[config.mk]
export PLATFORM = ihp-sg13g2
export DESIGN_NAME = id_stage_decode
export DESIGN_NICKNAME = d
export VERILOG_FILES = /design/src/rtl/id_stage_decode_pkg.sv /design/src/rtl/id_stage_decode_imm_gen.sv /design/src/rtl/id_stage_decode.sv
export SDC_FILE = /design/constraint.sdc
export NUM_CORES = 1
export LEC_CHECK = 0
export ABC_AREA = 1
export BUFFER_PORTS_ARGS = -buffer_cell sg13g2_buf_1
export CAP_MARGIN = 15
export CORE_ASPECT_RATIO = 1.1
export CORE_UTILIZATION = 51
export CTS_CLUSTER_SIZE = 5
export DETAILED_ROUTE_END_ITERATION = 7
export HOLD_SLACK_MARGIN = 0.12
export PLACE_DENSITY_LB_ADDON = 0.12
export REMOVE_ABC_BUFFERS = 1
export SLEW_MARGIN = 10
export SYNTH_ARGS = -nofsm -noshare
export SYNTH_HDL_FRONTEND = slang
export SYNTH_SLANG_ARGS = --single-unit
[constraint.sdc]
create_clock -name clk -period 1.45 [get_ports clk]
set_clock_uncertainty 0.05 [all_clocks]
set_input_delay 0.145 -clock clk [delete_from_list [all_inputs] [get_ports clk]]
set_output_delay 0.145 -clock clk [all_outputs]
set_load 0.02 [all_outputs]
[src/rtl/id_stage_decode_pkg.sv]
// Shared decode constants: ALU opcode map, RV32 major opcodes, immediate selects.
package id_stage_decode_pkg;

  localparam int XLEN    = 32;
  localparam int ALUOP_W = 5;

  // ALU opcodes understood by the execute-stage ALU
  localparam logic [4:0] ALU_ADD    = 5'b00000;
  localparam logic [4:0] ALU_SUB    = 5'b00001;
  localparam logic [4:0] ALU_OR     = 5'b00010;
  localparam logic [4:0] ALU_XOR    = 5'b00011;
  localparam logic [4:0] ALU_AND    = 5'b00100;
  localparam logic [4:0] ALU_SRL    = 5'b00101;
  localparam logic [4:0] ALU_SLL    = 5'b00110;
  localparam logic [4:0] ALU_SRA    = 5'b00111;
  localparam logic [4:0] ALU_MUL    = 5'b01000;
  localparam logic [4:0] ALU_MULH   = 5'b01001;
  localparam logic [4:0] ALU_MULHU  = 5'b01010;
  localparam logic [4:0] ALU_MULHSU = 5'b01011;
  localparam logic [4:0] ALU_DIV    = 5'b01100;
  localparam logic [4:0] ALU_DIVU   = 5'b01101;
  localparam logic [4:0] ALU_REM    = 5'b01110;
  localparam logic [4:0] ALU_REMU   = 5'b01111;
  localparam logic [4:0] ALU_SLT    = 5'b10000;
  localparam logic [4:0] ALU_PASS2  = 5'b10001;

  // RV32 major opcodes
  localparam logic [6:0] OPC_OP     = 7'b0110011;
  localparam logic [6:0] OPC_OPIMM  = 7'b0010011;
  localparam logic [6:0] OPC_LOAD   = 7'b0000011;
  localparam logic [6:0] OPC_STORE  = 7'b0100011;
  localparam logic [6:0] OPC_BRANCH = 7'b1100011;
  localparam logic [6:0] OPC_JAL    = 7'b1101111;
  localparam logic [6:0] OPC_JALR   = 7'b1100111;
  localparam logic [6:0] OPC_LUI    = 7'b0110111;
  localparam logic [6:0] OPC_AUIPC  = 7'b0010111;

  // Immediate format select; IMM_SH is the zero-extended shift amount
  typedef enum logic [2:0] {
    IMM_NONE = 3'd0,
    IMM_I    = 3'd1,
    IMM_S    = 3'd2,
    IMM_B    = 3'd3,
    IMM_U    = 3'd4,
    IMM_J    = 3'd5,
    IMM_SH   = 3'd6
  } imm_sel_e;

  // Shared funct3 -> ALU op map for OP / OP-IMM base integer instructions
  function automatic logic [4:0] base_alu_op(input logic [2:0] f3);
    logic [4:0] op;
    case (f3)
      3'b000:  op = ALU_ADD;
      3'b001:  op = ALU_SLL;
      3'b010:  op = ALU_SLT;
      3'b011:  op = ALU_SLT;
      3'b100:  op = ALU_XOR;
      3'b101:  op = ALU_SRL;
      3'b110:  op = ALU_OR;
      default: op = ALU_AND;
    endcase
    return op;
  endfunction

endpackage

[src/rtl/id_stage_decode_imm_gen.sv]
// Combinational immediate generator: extracts and sign-extends the selected format.
module imm_gen
  import id_stage_decode_pkg::*;
#(
  parameter int XLEN = 32
) (
  input  logic [31:0]     instr,
  input  imm_sel_e        sel,
  output logic [XLEN-1:0] imm
);

  // Pick the immediate layout; every format except the shift amount is sign-extended
  always_comb begin
    imm = '0;
    case (sel)
      IMM_I:  imm = XLEN'($signed(instr[31:20]));
      IMM_S:  imm = XLEN'($signed({instr[31:25], instr[11:7]}));
      IMM_B:  imm = XLEN'($signed({instr[31], instr[7], instr[30:25], instr[11:8], 1'b0}));
      IMM_U:  imm = XLEN'($signed({instr[31:12], 12'b0}));
      IMM_J:  imm = XLEN'($signed({instr[31], instr[19:12], instr[20], instr[30:21], 1'b0}));
      IMM_SH: imm = XLEN'(instr[24:20]);
      default: imm = '0;
    endcase
  end

endmodule

[src/rtl/id_stage_decode.sv]
// RV32IM decode stage: decodes the incoming word and holds it in a single ID/EX entry.
module id_stage_decode
  import id_stage_decode_pkg::*;
#(
  parameter int XLEN    = 32,
  parameter int ALUOP_W = 5
) (
  input  logic               clk,
  input  logic               reset_n,
  input  logic               flush,
  input  logic               in_valid,
  output logic               in_ready,
  input  logic [31:0]        in_instr,
  input  logic [XLEN-1:0]    in_pc,
  output logic               out_valid,
  input  logic               out_ready,
  output logic [ALUOP_W-1:0] out_alu_op,
  output logic [XLEN-1:0]    out_imm,
  output logic [XLEN-1:0]    out_pc,
  output logic [4:0]         out_rs1,
  output logic [4:0]         out_rs2,
  output logic [4:0]         out_rd,
  output logic               out_src_imm,
  output logic               out_src_pc,
  output logic               out_reg_wr,
  output logic               out_mem_rd,
  output logic               out_mem_wr,
  output logic               out_branch,
  output logic               out_jump,
  output logic [2:0]         out_funct3,
  output logic               out_illegal
);

  typedef struct packed {
    logic [ALUOP_W-1:0] alu_op;
    logic [XLEN-1:0]    imm;
    logic [XLEN-1:0]    pc;
    logic [4:0]         rs1;
    logic [4:0]         rs2;
    logic [4:0]         rd;
    logic               src_imm;
    logic               src_pc;
    logic               reg_wr;
    logic               mem_rd;
    logic               mem_wr;
    logic               branch;
    logic               jump;
    logic [2:0]         funct3;
    logic               illegal;
  } idex_t;

  logic [6:0]  opcode;
  logic [2:0]  funct3;
  logic [6:0]  funct7;
  logic [4:0]  rd;
  imm_sel_e    imm_sel;
  logic [XLEN-1:0] imm;
  logic [4:0]  alu_op;
  logic        src_imm, src_pc, reg_wr, mem_rd, mem_wr, branch, jump, illegal;

  idex_t entry_q, entry_d;
  logic  valid_q, valid_d;
  logic  transfer;

  assign opcode = in_instr[6:0];
  assign rd     = in_instr[11:7];
  assign funct3 = in_instr[14:12];
  assign funct7 = in_instr[31:25];

  imm_gen #(.XLEN(XLEN)) u_imm_gen (
    .instr (in_instr),
    .sel   (imm_sel),
    .imm   (imm)
  );

  // Decode the incoming word into ALU op, operand selects and control bits
  always_comb begin
    alu_op  = ALU_ADD;
    imm_sel = IMM_NONE;
    src_imm = 1'b0;
    src_pc  = 1'b0;
    reg_wr  = 1'b0;
    mem_rd  = 1'b0;
    mem_wr  = 1'b0;
    branch  = 1'b0;
    jump    = 1'b0;
    illegal = 1'b0;
    case (opcode)
      OPC_OP: begin
        reg_wr = 1'b1;
        case (funct7)
          7'b0000000: alu_op = base_alu_op(funct3);
          7'b0100000: begin
            if (funct3 == 3'b000)      alu_op = ALU_SUB;
            else if (funct3 == 3'b101) alu_op = ALU_SRA;
            else                       illegal = 1'b1;
          end
          7'b0000001: begin
            case (funct3)
              3'b000:  alu_op = ALU_MUL;
              3'b001:  alu_op = ALU_MULH;
              3'b010:  alu_op = ALU_MULHSU;
              3'b011:  alu_op = ALU_MULHU;
              3'b100:  alu_op = ALU_DIV;
              3'b101:  alu_op = ALU_DIVU;
              3'b110:  alu_op = ALU_REM;
              default: alu_op = ALU_REMU;
            endcase
          end
          default: illegal = 1'b1;
        endcase
      end
      OPC_OPIMM: begin
        reg_wr  = 1'b1;
        src_imm = 1'b1;
        imm_sel = IMM_I;
        alu_op  = base_alu_op(funct3);
        if (funct3 == 3'b001) begin
          imm_sel = IMM_SH;
          if (funct7 != 7'b0000000) illegal = 1'b1;
        end else if (funct3 == 3'b101) begin
          imm_sel = IMM_SH;
          alu_op  = in_instr[30] ? ALU_SRA : ALU_SRL;
        end
      end
      OPC_LOAD: begin
        imm_sel = IMM_I;
        src_imm = 1'b1;
        mem_rd  = 1'b1;
        reg_wr  = 1'b1;
      end
      OPC_STORE: begin
        imm_sel = IMM_S;
        src_imm = 1'b1;
        mem_wr  = 1'b1;
      end
      OPC_BRANCH: begin
        alu_op  = ALU_SUB;
        imm_sel = IMM_B;
        branch  = 1'b1;
      end
      OPC_JAL: begin
        imm_sel = IMM_J;
        src_pc  = 1'b1;
        src_imm = 1'b1;
        jump    = 1'b1;
        reg_wr  = 1'b1;
      end
      OPC_JALR: begin
        if (funct3 == 3'b000) begin
          imm_sel = IMM_I;
          src_imm = 1'b1;
          jump    = 1'b1;
          reg_wr  = 1'b1;
        end else begin
          illegal = 1'b1;
        end
      end
      OPC_LUI: begin
        alu_op  = ALU_PASS2;
        imm_sel = IMM_U;
        src_imm = 1'b1;
        reg_wr  = 1'b1;
      end
      OPC_AUIPC: begin
        imm_sel = IMM_U;
        src_pc  = 1'b1;
        src_imm = 1'b1;
        reg_wr  = 1'b1;
      end
      default: illegal = 1'b1;
    endcase
    // Unsupported encodings become a harmless NOP that still carries the illegal flag
    if (illegal) begin
      alu_op  = ALU_ADD;
      imm_sel = IMM_NONE;
      src_imm = 1'b0;
      src_pc  = 1'b0;
      reg_wr  = 1'b0;
      mem_rd  = 1'b0;
      mem_wr  = 1'b0;
      branch  = 1'b0;
      jump    = 1'b0;
    end
    // x0 is hardwired; never request a write to it
    if (rd == 5'd0) reg_wr = 1'b0;
  end

  assign in_ready = !valid_q || out_ready;
  assign transfer = in_valid && in_ready;

  // Next ID/EX entry: flush beats transfer, transfer beats consume, otherwise hold
  always_comb begin
    entry_d = entry_q;
    valid_d = valid_q;
    if (flush) begin
      valid_d = 1'b0;
    end else if (transfer) begin
      valid_d         = 1'b1;
      entry_d.alu_op  = ALUOP_W'(alu_op);
      entry_d.imm     = imm;
      entry_d.pc      = in_pc;
      entry_d.rs1     = in_instr[19:15];
      entry_d.rs2     = in_instr[24:20];
      entry_d.rd      = rd;
      entry_d.src_imm = src_imm;
      entry_d.src_pc  = src_pc;
      entry_d.reg_wr  = reg_wr;
      entry_d.mem_rd  = mem_rd;
      entry_d.mem_wr  = mem_wr;
      entry_d.branch  = branch;
      entry_d.jump    = jump;
      entry_d.funct3  = funct3;
      entry_d.illegal = illegal;
    end else if (out_ready) begin
      valid_d = 1'b0;
    end
  end

  // ID/EX register
  always_ff @(posedge clk or negedge reset_n) begin
    if (!reset_n) begin
      valid_q <= 1'b0;
      entry_q <= '0;
    end else begin
      valid_q <= valid_d;
      entry_q <= entry_d;
    end
  end

  assign out_valid   = valid_q;
  assign out_alu_op  = entry_q.alu_op;
  assign out_imm     = entry_q.imm;
  assign out_pc      = entry_q.pc;
  assign out_rs1     = entry_q.rs1;
  assign out_rs2     = entry_q.rs2;
  assign out_rd      = entry_q.rd;
  assign out_src_imm = entry_q.src_imm;
  assign out_src_pc  = entry_q.src_pc;
  assign out_reg_wr  = entry_q.reg_wr;
  assign out_mem_rd  = entry_q.mem_rd;
  assign out_mem_wr  = entry_q.mem_wr;
  assign out_branch  = entry_q.branch;
  assign out_jump    = entry_q.jump;
  assign out_funct3  = entry_q.funct3;
  assign out_illegal = entry_q.illegal;

endmodule

[ihp-sg13g2_excerpts/config.mk]
# Some lines of ihp-sg13g2/config.mk
# A value set with ?= is a default, which the design's own settings replace.
export DONT_USE_CELLS += \
sg13g2_lgcp_1 \
sg13g2_sighold \
sg13g2_slgcp_1 \
sg13g2_dfrbp_2
export CORE_MARGIN ?= 17.5
export PLACE_DENSITY ?= 0.65
export MIN_ROUTING_LAYER    ?= Metal2
export MAX_ROUTING_LAYER    ?= Metal5
[ihp-sg13g2_excerpts/tech.lef]
# Some lines of ihp-sg13g2/lef/sg13g2_tech.lef
LAYER Metal1
  TYPE ROUTING ;
  DIRECTION HORIZONTAL ;
  PITCH 0.42 ;
  WIDTH 0.16 ;
END Metal1
LAYER Metal2
  TYPE ROUTING ;
  DIRECTION VERTICAL ;
  PITCH 0.48 ;
  WIDTH 0.20 ;
END Metal2
LAYER Metal3
  TYPE ROUTING ;
  DIRECTION HORIZONTAL ;
  PITCH 0.42 ;
  WIDTH 0.20 ;
END Metal3
LAYER Metal4
  TYPE ROUTING ;
  DIRECTION VERTICAL ;
  PITCH 0.48 ;
  WIDTH 0.20 ;
END Metal4
LAYER Metal5
  TYPE ROUTING ;
  DIRECTION HORIZONTAL ;
  PITCH 0.42 ;
  WIDTH 0.20 ;
END Metal5
# Some lines of ihp-sg13g2/lef/sg13g2_stdcell.lef
SITE CoreSite
  CLASS CORE ;
  SIZE 0.48 BY 3.78 ;
END CoreSite
[ihp-sg13g2_excerpts/setRC.tcl]
# Some lines of ihp-sg13g2/setRC.tcl
# Resistance in kohm and capacitance in pF, per um of wire. Final timing uses extracted values instead.
set_layer_rc -layer Metal2 -resistance 2.53519E-03 -capacitance 1.69121E-04
set_layer_rc -layer Metal3 -resistance 1.54329E-03 -capacitance 1.82832E-04
set_layer_rc -layer Metal4 -resistance 6.31424E-04 -capacitance 1.66454E-04
set_layer_rc -layer Metal5 -resistance 6.84051E-04 -capacitance 8.57431E-05
set_wire_rc -signal -resistance 2.07259E-03 -capacitance 1.73072E-04
set_wire_rc -clock -resistance 2.48603E-03 -capacitance 1.44812E-04
[ihp-sg13g2_excerpts/cells.lib]
/* An excerpt, not the whole library; the values are those that the flow read. It holds, for a
   selection of cell families, the type with the most instances after synthesis of run 1. Some cells
   of the worst setup path after synthesis of run 1 are included. Delay tables are given for some
   arcs of that path, cut to the rows and columns near its slews and loads. Other cells, attributes
   and tables are omitted. */
/* ihp-sg13g2/lib/sg13g2_stdcell_typ_1p20V_25C.lib */
library (sg13g2_stdcell_typ_1p20V_25C) {
  delay_model : table_lookup;
  capacitive_load_unit (1,pf);
  leakage_power_unit : "1pW";
  time_unit : "1ns";
  voltage_unit : "1V";
  input_threshold_pct_fall : 50;
  input_threshold_pct_rise : 50;
  nom_temperature : 25;
  nom_voltage : 1.2;
  output_threshold_pct_fall : 50;
  output_threshold_pct_rise : 50;
  slew_lower_threshold_pct_fall : 20;
  slew_lower_threshold_pct_rise : 20;
  slew_upper_threshold_pct_fall : 80;
  slew_upper_threshold_pct_rise : 80;
  operating_conditions (sg13g2_stdcell_typ_1p20V_25C) {
    process : 1;
    temperature : 25;
    voltage : 1.2;
  }
  lu_table_template (TIMING_DELAY_7x7ds1) {
    variable_1 : input_net_transition;
    variable_2 : total_output_net_capacitance;
  }
  cell (sg13g2_buf_8) {
    area : 23.5872;
    pin (X) {
      direction : "output";
      function : "A";
      timing () {
        related_pin : "A";
        timing_sense : positive_unate;
        timing_type : combinational;
        cell_rise (TIMING_DELAY_7x7ds1) {
          index_1 ("0.0966, 0.174");
          index_2 ("0.001, 0.1872");
          values ( \
            "0.0936785, 0.167695", \
            "0.118276, 0.194256" \
          );
        }
      }
    }
    pin (A) {
      direction : "input";
      capacitance : 0.00856578;
    }
  }
  cell (sg13g2_dfrbpq_1) {
    area : 48.9888;
    cell_leakage_power : 510.516;
    pin (Q) {
      direction : "output";
      function : "IQ";
    }
    pin (CLK) {
      direction : "input";
      capacitance : 0.00276968;
    }
    pin (D) {
      direction : "input";
      capacitance : 0.00141962;
    }
    pin (RESET_B) {
      direction : "input";
      capacitance : 0.00508666;
    }
    ff (IQ,IQN) {
      clear : "RESET_B'";
      clocked_on : "CLK";
      next_state : "D";
    }
  }
  cell (sg13g2_inv_1) {
    area : 5.4432;
    cell_leakage_power : 63.0032;
    pin (Y) {
      direction : "output";
      function : "!(A)";
    }
    pin (A) {
      direction : "input";
      capacitance : 0.00286745;
    }
  }
  cell (sg13g2_inv_2) {
    area : 7.2576;
    pin (Y) {
      direction : "output";
      function : "!(A)";
      timing () {
        related_pin : "A";
        timing_sense : negative_unate;
        timing_type : combinational;
        cell_rise (TIMING_DELAY_7x7ds1) {
          index_1 ("0.0186, 0.0966");
          index_2 ("0.001, 0.0468, 0.078");
          values ( \
            "0.0178818, 0.0843021, 0.127549", \
            "0.0336635, 0.126716, 0.171697" \
          );
        }
      }
    }
    pin (A) {
      direction : "input";
      capacitance : 0.00567488;
    }
  }
  cell (sg13g2_mux2_1) {
    area : 18.144;
    cell_leakage_power : 246.339;
    pin (X) {
      direction : "output";
      function : "(!S*A0)+(S*A1)";
    }
    pin (A0) {
      direction : "input";
      capacitance : 0.00278055;
    }
    pin (A1) {
      direction : "input";
      capacitance : 0.00288461;
    }
    pin (S) {
      direction : "input";
      capacitance : 0.00505031;
    }
  }
  cell (sg13g2_nand2_1) {
    area : 7.2576;
    cell_leakage_power : 81.2456;
    pin (Y) {
      direction : "output";
      function : "!(A*B)";
    }
    pin (A) {
      direction : "input";
      capacitance : 0.00288593;
    }
    pin (B) {
      direction : "input";
      capacitance : 0.00297812;
    }
  }
  cell (sg13g2_nand2_2) {
    area : 10.8864;
    pin (Y) {
      direction : "output";
      function : "!(A*B)";
      timing () {
        related_pin : "A";
        timing_sense : negative_unate;
        timing_type : combinational;
        cell_rise (TIMING_DELAY_7x7ds1) {
          index_1 ("0.0186, 0.0966");
          index_2 ("0.001, 0.0468");
          values ( \
            "0.0204448, 0.0866931", \
            "0.0389719, 0.129352" \
          );
        }
      }
    }
    pin (A) {
      direction : "input";
      capacitance : 0.00559162;
    }
    pin (B) {
      direction : "input";
      capacitance : 0.00571313;
    }
  }
  cell (sg13g2_nor2_1) {
    area : 7.2576;
    cell_leakage_power : 82.9235;
    pin (Y) {
      direction : "output";
      function : "!(A+B)";
    }
    pin (A) {
      direction : "input";
      capacitance : 0.00304068;
    }
    pin (B) {
      direction : "input";
      capacitance : 0.00291906;
    }
  }
  cell (sg13g2_nor3_2) {
    area : 16.3296;
    pin (Y) {
      direction : "output";
      function : "!(A+B+C)";
      timing () {
        related_pin : "C";
        timing_sense : negative_unate;
        timing_type : combinational;
        cell_rise (TIMING_DELAY_7x7ds1) {
          index_1 ("0.0186, 0.0966");
          index_2 ("0.001, 0.0468, 0.078");
          values ( \
            "0.0462979, 0.253526, 0.390759", \
            "0.0695274, 0.282839, 0.420789" \
          );
        }
      }
    }
    pin (A) {
      direction : "input";
      capacitance : 0.00575969;
    }
    pin (B) {
      direction : "input";
      capacitance : 0.0057518;
    }
    pin (C) {
      direction : "input";
      capacitance : 0.00557185;
    }
  }
}
Yosys cells after proc, flatten, opt, wreduce, memory -nomap -nowiden
Index checks and enable logic that the tools add are counted.

word-level totals
  bits in registers = 96
  input bits = 69
  output and inout port bits = 97

operators by class
  equality and inequality tests = 23
  muxes and demuxes = 43
  bitwise logic cells = 1
  reduce and logical (&&, ||, !) cells = 16

operators by type and width
  kind                count
  $pmux 32 s6         1
  $pmux 3 s7          2
  $pmux 5 s6          1
  $eq 7x6->1 const B  4
  $pmux 5 s5          1
  $mux 1              22
  $eq 7x7->1 const B  3
  $pmux 5 s4          1
  $eq 3x3->1 const B  6
  $reduce_or 6->1     3
  $mux 3              5
  $mux 5              3
  $pmux 5 s3          1
  $eq 7x5->1 const B  2
  $eq 3x2->1 const B  4
  $pmux 1 s2          4
  $reduce_or 2->1     4
  $eq 7x1->1 const B  1
  $eq 7x2->1 const B  1
  $logic_not 7->1     1
  $reduce_bool 7->1   1
  $eq 3x1->1 const B  2
  $logic_not 5->1     1
  $pmux 1 s4          1
  8 further kinds     8

Longest topological paths before layout
Gate-level depths: netlist of run 1.

  depth after elaboration = 8
  mapped depth = 13

Hierarchy
Synthesis of run 1 repeated with hierarchy kept, for this count alone.

second synthesis, totals
  cells, all modules = 435
  area, all modules = 8300.8 um^2

by module, submodules not included
  module           instances  cells an instance  area each (um^2)
  id_stage_decode  1          346                7615.0
  imm_gen          1          89                 685.8

Worst setup path after synthesis of run 1
No wires, ideal clock.

  path kind = input to register
  from = input port in_instr[0]
  to = register entry_q, in the netlist out_imm[21]
  library setup time = 0.120 ns
  arrival = 1.107 ns
  data required time = 1.280 ns
  path slack = 0.173 ns
  stages on the path = 12
  path through = nand2_2 -> inv_2 -> nand2_2 -> nor3_2 -> inv_2 -> nand3_1 -> nand3_1 -> nand2_2 -> nand2_2 -> o21ai_1 -> buf_8 -> nand2_2

on the way
  cells in the longest elaborated chain, start to end = 6
  elaborated cells on any way between the ends = 21

ends and longest elaborated chain
  element                                                                     line                           RTL
  from (decl)                                                                 id_stage_decode.sv:13          input logic [31:0] in_instr,
  $eq 7x5->1, or another cell as far along                                    id_stage_decode.sv:88          case (opcode)
  $reduce_or 6->1 (no source line) / $reduce_or 2->1 (equally long branches)  -
  $pmux 1 s4 / $pmux 3 s7 (equally long branches)                             id_stage_decode.sv:88
  $mux 3 *                                                                    id_stage_decode.sv:174         if (illegal) begin
  $eq 3x3->1, or another cell as far along                                    id_stage_decode_imm_gen.sv:15  case (sel)
  $pmux 32 s6 *                                                               id_stage_decode_imm_gen.sv:15
  to (signal assigned)                                                        id_stage_decode.sv:227         entry_q <= entry_d;
  to (decl)                                                                   id_stage_decode.sv:61          idex_t entry_q, entry_d;

Every way passes the cells marked *; elsewhere a longest branch is shown, timed or not.
A chain may end at the register's enable or synchronous reset.

Worst setup path in the final report of run 1
  from = input port in_instr[0]
  to = register entry_q, in the netlist out_imm[0]

The elaborated chain is that of the path after synthesis.

Cells and area after synthesis of run 1, for the excerpt's cell types
instances and area
  library cell                   count  total area (um^2)
  dfrbpq_1                       96     4702.9
  nand2_1                        61     442.7
  inv_1                          41     223.2
  mux2_1                         40     725.8
  nor2_1                         28     203.2
  nand2_2                        15     163.3
  inv_2                          5      36.3
  nor3_2                         2      32.7
  buf_8                          1      23.6
  types not in the excerpt (16)  120    1183.8
  total                          409    7737.4

Cell delays on the worst setup path before layout of run 1
No wires, ideal clock.

start of the path
  path kind = input to register
  input arrival = 0.1450 ns

arcs
  library cell  timing arc  transitions  input transition (ns)  fanout  load capacitance (pF)  cell delay (ns)
  nand2_2       B->Y        rise->fall   0.0000                 1       0.0056                 0.0375
  inv_2         A->Y        fall->rise   0.0265                 4       0.0144                 0.0398
  nand2_2       A->Y        rise->fall   0.0378                 4       0.0141                 0.0631
  nor3_2        C->Y        fall->rise   0.0563                 6       0.0211                 0.1497
  inv_2         A->Y        rise->fall   0.1690                 5       0.0169                 0.0794
  nand3_1       C->Y        fall->rise   0.0570                 3       0.0084                 0.0697
  nand3_1       A->Y        rise->fall   0.0601                 1       0.0055                 0.0861
  nand2_2       A->Y        fall->rise   0.0765                 5       0.0174                 0.0643
  nand2_2       A->Y        rise->fall   0.0586                 3       0.0088                 0.0575
  o21ai_1       A2->Y       fall->rise   0.0454                 2       0.0116                 0.1446
  buf_8         A->X        rise->rise   0.1514                 10      0.0568                 0.1337
  nand2_2       A->Y        rise->fall   0.0466                 1       0.0014                 0.0363

at the end point
  arrival = 1.1066 ns
  data required time = 1.2800 ns
  path slack = 0.1734 ns

==> run metrics, run 1 <==
setup violators final=0; largest net degree at the start of global routing=17; post-placement cell count=633; Area contributors post-synth=dfrbpq_1 61%, mux2_1 9.4%, nand2_1 5.7%; TritonCTS clock tree=done; smallest hold slack=148 ps; Iter 0 DRT Violations=158; Hold Crit Class=primary input to register; Synth Flop Type=dfrbpq_1; Initial Utilization=53.0%; Reg area=0.00470 mm2; failing checks=fanout limit; Metal4 Wirelength=380 um; worst-path cell chain=buf_1 -> nand2_2 -> inv_2 -> nand3_1 -> nor2_2 -> nor2_1 -> buf_1 -> nand3_1 -> nand2_2 -> nand2_1 -> nand2_1 -> a22oi_1 -> dlygate4sd3_1; CTS HTree Levels=4; area of the multi-input gates=0.00267 mm2; DRC=0; wire length per cell=25.5 um; Max Cap Viol=0; cell area after synthesis=0.00774 mm2; HPWL after DPL=13,800 um; RSZ-0062 raised after global routing=false; Yosys top cell area share=60.8%; most common cell in the netlist=dfrbpq_1; critical path's top delay family=simple AND/OR/NAND/NOR gates; antenna violations before repair=0; CTS max path bufs=2; Mean Syn Cell Area=18.9 um2; crit path DAT=1520 ps; DR vias=3,907; core footprint=0.0146 mm2; Cell variety after synth=25; status=finished, violations left; crit end category=register; crit start category=primary input; Final Hold Fails=0; I/O pin total=166; Area Growth Syn to Fin=41.2%; top layer in use=Metal5; number of global-route vias before repair=4,237; Pre-Repair DR Iteration Count=4; total clock sinks=96; TAP cells=0; max-slew violations=0; worst skew pair latency=330 ps; Reg clk slew, reported paths=30 ps; slowest CP cell=dlygate4sd3_1; Finished Cell Area=0.0109 mm2; Detailed Route WL=18,300 um; row cnt=33; crit path kind=primary input to register; Worst Path Max Fanout=5; critical path's largest stage delay=390 ps; root buffer cell=buf_4; Global Route Usage Sum=10.1%; Filler Cells Inserted=632; Power Density=576 mW/mm2; Core Util, Final=74.8%; post-synthesis sequential area ratio=60.8%; yosys warns=1; GR Overflow Total=0; Max-Slew Margin vs Limit=86.7%; Post-synth top cells=96 x dfrbpq_1, 61 x nand2_1, 41 x inv_1; first-pass GRT wire length=28,400 um; Critical Path RT=1620 ps; Metal3 WL=7940 um; cells after synthesis=409; Peak Freq=0.739 GHz; Die Span Y=164 um; Vias/cell=5.45; Synth Register Bits=96; Die Area=0.0250 mm2; Die X-Extent=152 um; layout cell share with drive strength beyond 1=8.65%; antenna diode count=0; leading area contributor after synthesis=dfrbpq_1; Port Buffers=165; ANT nets after route=0; Total Nets Final=788; final weighted congestion in routability-driven placement=0.562; max-fanout violation count=1; Worst VDD drop=12,000 uV; Final Cycle Share=93.3%; minimum clock period=1350 ps; fin cells=717; CP Buf/Inv Count=4; total CTS buffers=17; Least-Margin Pin Slew=334 ps; wire length on Metal2=9980 um; Area after DPL=0.00942 mm2; leak pwr=316 nW
[cell type report]
| cell class | instances | share of cell area, % |
|---|---|---|
| Sequential cell | 96 | 43.0 |
| Timing Repair Buffer | 306 | 26.5 |
| Multi-Input combinational cell | 252 | 24.5 |
| Inverter | 46 | 2.39 |
| Clock buffer | 17 | 3.59 |
[where the power goes]
group	internal [mW]	switching [mW]
logic	0.397	0.467
clock network	0.832	0.609
registers	3.91	0.0841
[per-layer routing]
metal   global-route usage [%]  vias to the layer above
Metal1                       -                     2071
Metal2                    26.5                     1761
Metal3                    15.3                       73
Metal4                   0.207                        2
Metal5                       0                        -
[kinds of logic (layout without fill, tap and decap cells)]
kind of cell / count (synthesis) / in the layout / synth area share, %
XOR/XNOR: 1 / 1 / 0.188
AND/OR/NAND/NOR: 142 / 142 / 15.4
flip-flops: 96 / 96 / 60.8
AO/OA/AOI/OAI: 69 / 69 / 9.32
multiplexers: 40 / 40 / 9.38
buffers and inverters: 61 / 369 / 4.97
[per-stage QoR]
stage	setup slack [ps]	power (mW)	TNS, ps
global placement	0.557	4.76	0
global route	17.1	6.51	0
floorplan	-2030	4.45	-131880
CTS	57.5	6.32	0
finish	97.0	6.30	0
detailed placement	-20.8	4.78	-80.4
[placed cells by master, fill, tap and decap left out, drive strengths merged]
| master | n |
|---|---|
| o21ai | 18 |
| a22oi | 27 |
| nor3 | 5 |
| dfrbpq | 96 |
| nand2 | 76 |
| nor2b | 8 |
| inv | 46 |
| mux2 | 40 |
| dlygate4sd3 | 67 |
| nand2b | 3 |
| nand3 | 14 |
| a221oi | 2 |
| xnor2 | 1 |
| a21o | 10 |
| and3 | 1 |
| a21oi | 12 |
| nor2 | 31 |
| nand4 | 2 |
| buf | 256 |
| nor4 | 2 |
[flip-flops by register name, indices dropped and copies added (netlist names)]
signal,flops
out_imm,32
out_pc,32
out_alu_op,5
out_rd,5
out_rs1,5
out_rs2,5
out_funct3,3
out_branch,1
out_illegal,1
out_jump,1
out_mem_rd,1
out_mem_wr,1
out_reg_wr,1
out_src_imm,1
out_src_pc,1
out_valid,1
[timing repair]
action	4_1_cts	5_1_grt
resized for setup	0	6
hold endpoints to repair	89	0
setup buffers	0	1
setup endpoints to repair	0	9
hold buffers	67	0
[tightest hold or removal path: stages]
cell	delay [ps]
buf_1	110
nand4_1	70
nand3_1	90
nand2_1	50
o21ai_1	40
[final timing paths]
check / start / end / slack [ps] / cells past startpoint
worst min-delay path: in_instr[4] / out_alu_op[1] / 150 / 5
worst max-delay path: in_instr[0] / out_imm[0] / 100 / 13
worst max register to register: out_valid / out_imm[0] / 200 / 6
worst min register to register: out_funct3[2] / out_funct3[2] / 240 / 2
min in group asynchronous: reset_n / out_pc[29] / 470 / 3
max in group asynchronous: reset_n / out_pc[6] / 520 / 4
Power figures use the tool's default switching activity.
==> run 2: changes to the inputs <==
- clock period: 1.45 -> 1.35 ns (I/O delays scaled with it)
==> run 2 against run 1 <==
- the run still ends with fanout limit unresolved
- power increased by 7.5%
- combinational power is 6.8% higher
- sequential share of layout area decreased by 0.38 points
- setup slack improved by 81 ps
==> run metrics, run 2 (same netlist as run 1, synthesis figures left out) <==
HPWL after DPL=13,800 um; Die X-Extent=152 um; Worst Path Max Fanout=7; Die Area=0.0250 mm2; smallest hold slack=84.1 ps; Die Span Y=164 um; most frequent cells in the layout=241 x buf_1, 96 x dfrbpq_1, 62 x dlygate4sd3_1, 60 x nand2_1; first-pass GRT wire length=27,700 um; root buffer cell=buf_4; Reg clk slew, reported paths=40 ps; Reg power frac=63.4%; ANT nets after route=0; failing checks=fanout limit; commonest non-fill, non-tap cell in the layout=buf_1; Total Nets Final=803; row cnt=33; Comb power frac=13.6%; minimum clock period=1170 ps; Detailed Route WL=18,100 um; antenna diode count=0; antenna violations before repair=0; Iter 0 DRT Violations=207; Initial Utilization=53.0%; DRC=0; Worst VDD drop=12,300 uV; Clk network pwr share=23.0%; I/O pin total=166; largest net degree at the start of global routing=17; setup violators final=0; status=finished, violations left; Least-Margin Pin Slew=234 ps; DR vias=3,899; Reg area=0.00470 mm2; final weighted congestion in routability-driven placement=0.561; CTS HTree Levels=4; area of the multi-input gates=0.00266 mm2; Pre-Repair DR Iteration Count=4; crit start category=register; max-fanout violation count=1; Final Hold Fails=0; overall power=6.77 mW; leak pwr=309 nW; wire length per cell=24.7 um; Filler Cells Inserted=628; Max Cap Viol=0; Setup Total Neg Slack=0 ps; worst skew pair latency=330 ps; total clock sinks=96; CTS max path bufs=2; crit path DAT=1340 ps; Peak Freq=0.853 GHz; Hold Crit Class=primary input to register; TAP cells=0; Max-Slew Margin vs Limit=90.7%; Port Buffers=165; max-slew violations=0; TritonCTS clock tree=done; number of global-route vias before repair=4,154; Area Growth Syn to Fin=42.5%; Final Cycle Share=86.8%; Int Power=5.52 mW; total CTS buffers=17; crit end category=register; layout cell share with drive strength beyond 1=8.88%; RSZ-0062 raised after global routing=false; Global Route Usage Sum=9.84%; Critical Path RT=1520 ps; post-placement cell count=650; fin cells=732; GR Overflow Total=0; Power Density=614 mW/mm2; core footprint=0.0146 mm2; switch share=18.5%; Psw=1.25 mW; crit path kind=register to register; Vias/cell=5.33
==> run 2: power groups by stage <==
stage | logic (mW) | clock network, mW | registers (mW)
finish | 0.922 | 1.56 | 4.29
global route | 0.998 | 1.69 | 4.31
CTS | 0.930 | 1.58 | 4.29
detailed placement | 0.815 | 0 | 4.33
global placement | 0.807 | 0 | 4.32
floorplan | 0.276 | 0 | 4.50
==> run 2: timing repair <==
| item | in CTS | in global routing |
|---|---|---|
| setup buffers | 0 | 3 |
| gates resized for setup | 0 | 7 |
| hold buffers | 63 | 1 |
| endpoints found under the hold margin | 86 | 2 |
| setup endpoints to repair | 0 | 38 |
==> run 2: final timing paths <==
kind / slack [ps] / end / depth (start not counted) / startpoint
setup / recovery: 180 / out_rd[0] / 6 / out_valid
hold / removal: 80 / out_funct3[2] / 4 / in_instr[14]
setup reg to reg: 180 / out_rd[0] / 6 / out_valid
hold reg to reg: 240 / out_illegal / 2 / out_illegal
max in group asynchronous: 760 / out_alu_op[0] / 3 / reset_n
min in group asynchronous: 140 / out_imm[25] / 2 / reset_n
==> run 2: layer usage <==
metal / wire [um] / share of wire [%] / GRT usage [%] / vias to the layer above
Metal1: - / - / - / 2097
Metal2: 9940 / 55 / 26.0 / 1749
Metal3: 7900 / 44 / 14.9 / 53
Metal4: 260 / 1.4 / 0 / 0
Metal5: 0 / 0 / 0 / -
==> run 2: per-stage QoR <==
step	area [um2]	setup slack [ps]	util, %
finish	11000	178	75.5
global route	11000	58.5	75.5
CTS	11000	11.1	75.3
detailed placement	9580	-62.7	65.6
global placement	9580	-41.2	65.6
floorplan	7610	-2130	-
==> run 2: worst max-delay path: stages (launching register included) <==
cell	delay (ps)
dfrbpq_1	180
nand2b_1	100
nand2_2	120
buf_4	150
buf_1	150
buf_1	130
mux2_1	170
==> run 2: cell type report <==
type / instances / share of cell area [%]
Sequential cell: 96 / 42.6
Multi-Input combinational cell: 252 / 24.1
Clock buffer: 17 / 3.55
Inverter: 46 / 2.37
Timing Repair Buffer: 321 / 27.3
==> run 3: changes to the inputs <==
- CORE_UTILIZATION: 51 -> 48
==> run 3 against run 2 <==
- the run still ends with fanout limit unresolved
- sequential share of layout area down 0.51 points
- first-iteration DRC count fell by 21%
- clock power about the same
- power grew 0.36%
- core utilization fell by 3.4 points
- critical path type unchanged
- final cell count up 1.6%
- final area rose by 1.2%
- global-route usage fell by 0.097 points
- hold slack better by 65 ps
- sequential power barely moved
- routed wire length rose by 3.0%
- critical path depth is 2 higher
==> run metrics, run 3 (same netlist as run 1, synthesis figures left out) <==
status=finished, violations left; failing checks=fanout limit; R2R depth=8; Clk network pwr share=22.9%; final setup margin=214 ps; Worst VDD drop=11,600 uV; slowest CP cell=dfrbpq_1; Least-Margin Pin Slew=246 ps; DRC=0; setup violators final=0; commonest non-fill, non-tap cell in the layout=buf_1; total CTS buffers=17; worst skew pair latency=330 ps; Comb power frac=13.9%; Critical Path RT=1520 ps; RSZ-0062 raised after global routing=false; largest net degree at the start of global routing=17; worst-path cell chain=nand2b_1 -> nand2_2 -> inv_2 -> buf_1 -> nand2_1 -> inv_1 -> a22oi_1 -> nand2_2; Die X-Extent=156 um; critical path's largest stage delay=180 ps; Int Power=5.53 mW; root buffer cell=buf_4; Levels on crit path=8; TritonCTS clock tree=done; Detailed Route WL=18,600 um; Die Area=0.0262 mm2; ANT nets after route=0; switch share=18.6%; Peak Freq=0.880 GHz; Vias/cell=5.47; Iter 0 DRT Violations=163; number of global-route vias before repair=4,346; final weighted congestion in routability-driven placement=0.534; overall power=6.79 mW; Total Nets Final=815; antenna violations before repair=0; GR Overflow Total=0; layout cell share with drive strength beyond 1=8.60%; Area Growth Syn to Fin=44.2%; Finished Cell Area=0.0112 mm2; Area after DPL=0.00969 mm2; crit end category=register; critical path's top delay family=buffers and inverters; Port Buffers=165; max-fanout violation count=1; Worst Path Max Fanout=7; row cnt=34; CTS HTree Levels=4; Initial Utilization=50.0%; Max Cap Viol=0; Hold Crit Class=primary input to register; CP Buf/Inv Count=3; wire length per cell=25.1 um; TAP cells=0; Final Hold Fails=0; crit path DAT=1310 ps; total clock sinks=96; antenna diode count=0; dpl ws=-85.5 ps; crit path kind=register to register; minimum clock period=1140 ps; Die Span Y=168 um; core footprint=0.0155 mm2; CTS max path bufs=2; DR vias=4,070; Reg power frac=63.2%; Final Cycle Share=84.2%; leak pwr=358 nW; Setup Total Neg Slack=0 ps; Reg clk slew, reported paths=40 ps; I/O pin total=166; Filler Cells Inserted=708; Pre-Repair DR Iteration Count=4; first-pass GRT wire length=29,000 um; post-placement cell count=662; Cells on Worst Hold Path=4; HPWL after DPL=14,400 um; fin cells=744; crit start category=register; Max-Slew Margin vs Limit=90.2%; critical path's most frequent cell=nand2_2; Global Route Usage Sum=9.74%; most frequent cells in the layout=249 x buf_1, 96 x dfrbpq_1, 66 x dlygate4sd3_1, 60 x nand2_1; Psw=1.26 mW; max-slew violations=0; setup bufs post-CTS=0; Power Density=609 mW/mm2
==> run 3: path summary, 6_finish.rpt <==
path | slack (ps) | end | startpoint
min | 150 | out_mem_rd | in_instr[4]
max | 210 | out_imm[21] | out_valid
max in group asynchronous | 220 | out_imm[29] | reset_n
min reg2reg | 240 | out_illegal | out_illegal
max reg2reg | 210 | out_imm[21] | out_valid
min in group asynchronous | 330 | out_rs2[2] | reset_n
==> run 3: metrics by stage <==
stage / hold WS (ps) / utilization [%]
detailed placement: 218 / 62.6
finish: 149 / 72.1
CTS: 134 / 72.1
global route: 162 / 72.1
floorplan: 138 / -
global placement: 209 / 62.5
==> run 3: power groups by stage <==
| stage | sequential (mW) | combinational, mW | clock [mW] |
|---|---|---|---|
| 2_1_floorplan | 4.50 | 0.276 | 0 |
| 3_3_place_gp | 4.32 | 0.821 | 0 |
| 3_5_place_dp | 4.33 | 0.830 | 0 |
| 4_1_cts | 4.29 | 0.949 | 1.59 |
| 5_1_grt | 4.32 | 1.03 | 1.69 |
| 6_report | 4.29 | 0.942 | 1.56 |
==> run 3: worst register-to-register path: cells and delay by family (launching register included) <==
| family | cells | stage delay (ps) |
|---|---|---|
| AND/OR/NAND/NOR | 4 | 340 |
| flip-flops | 1 | 180 |
| buffers and inverters | 3 | 380 |
| AO/OA/AOI/OAI | 1 | 80 |
==> run 3: layout make-up <==
class                   instances  area, um2  share of cell area (%)
clock buffers                  17        392                    3.51
flip-flops and latches         96       4700                    42.1
repair buffers                333       3150                    28.2
inverters                      46        261                    2.34
multi-input cells             252       2660                    23.8
==> run 3: layer usage <==
layer   up-vias  routed length, um  global-route usage, %  share of wire (%)
Metal5        -                  0                      0                  0
Metal4        0                512                  0.256                2.7
Metal3       86               8380                   15.7                 45
Metal1     2122                  -                      -                  -
Metal2     1862               9750                   23.9                 52
==> run 3: timing repair <==
item / 4_1_cts / 5_1_grt
endpoints found under the hold margin: 86 / 1
hold buffers: 66 / 1
resized for setup: 1 / 2
pin swaps: 0 / 2
endpoints found under the setup margin: 2 / 27
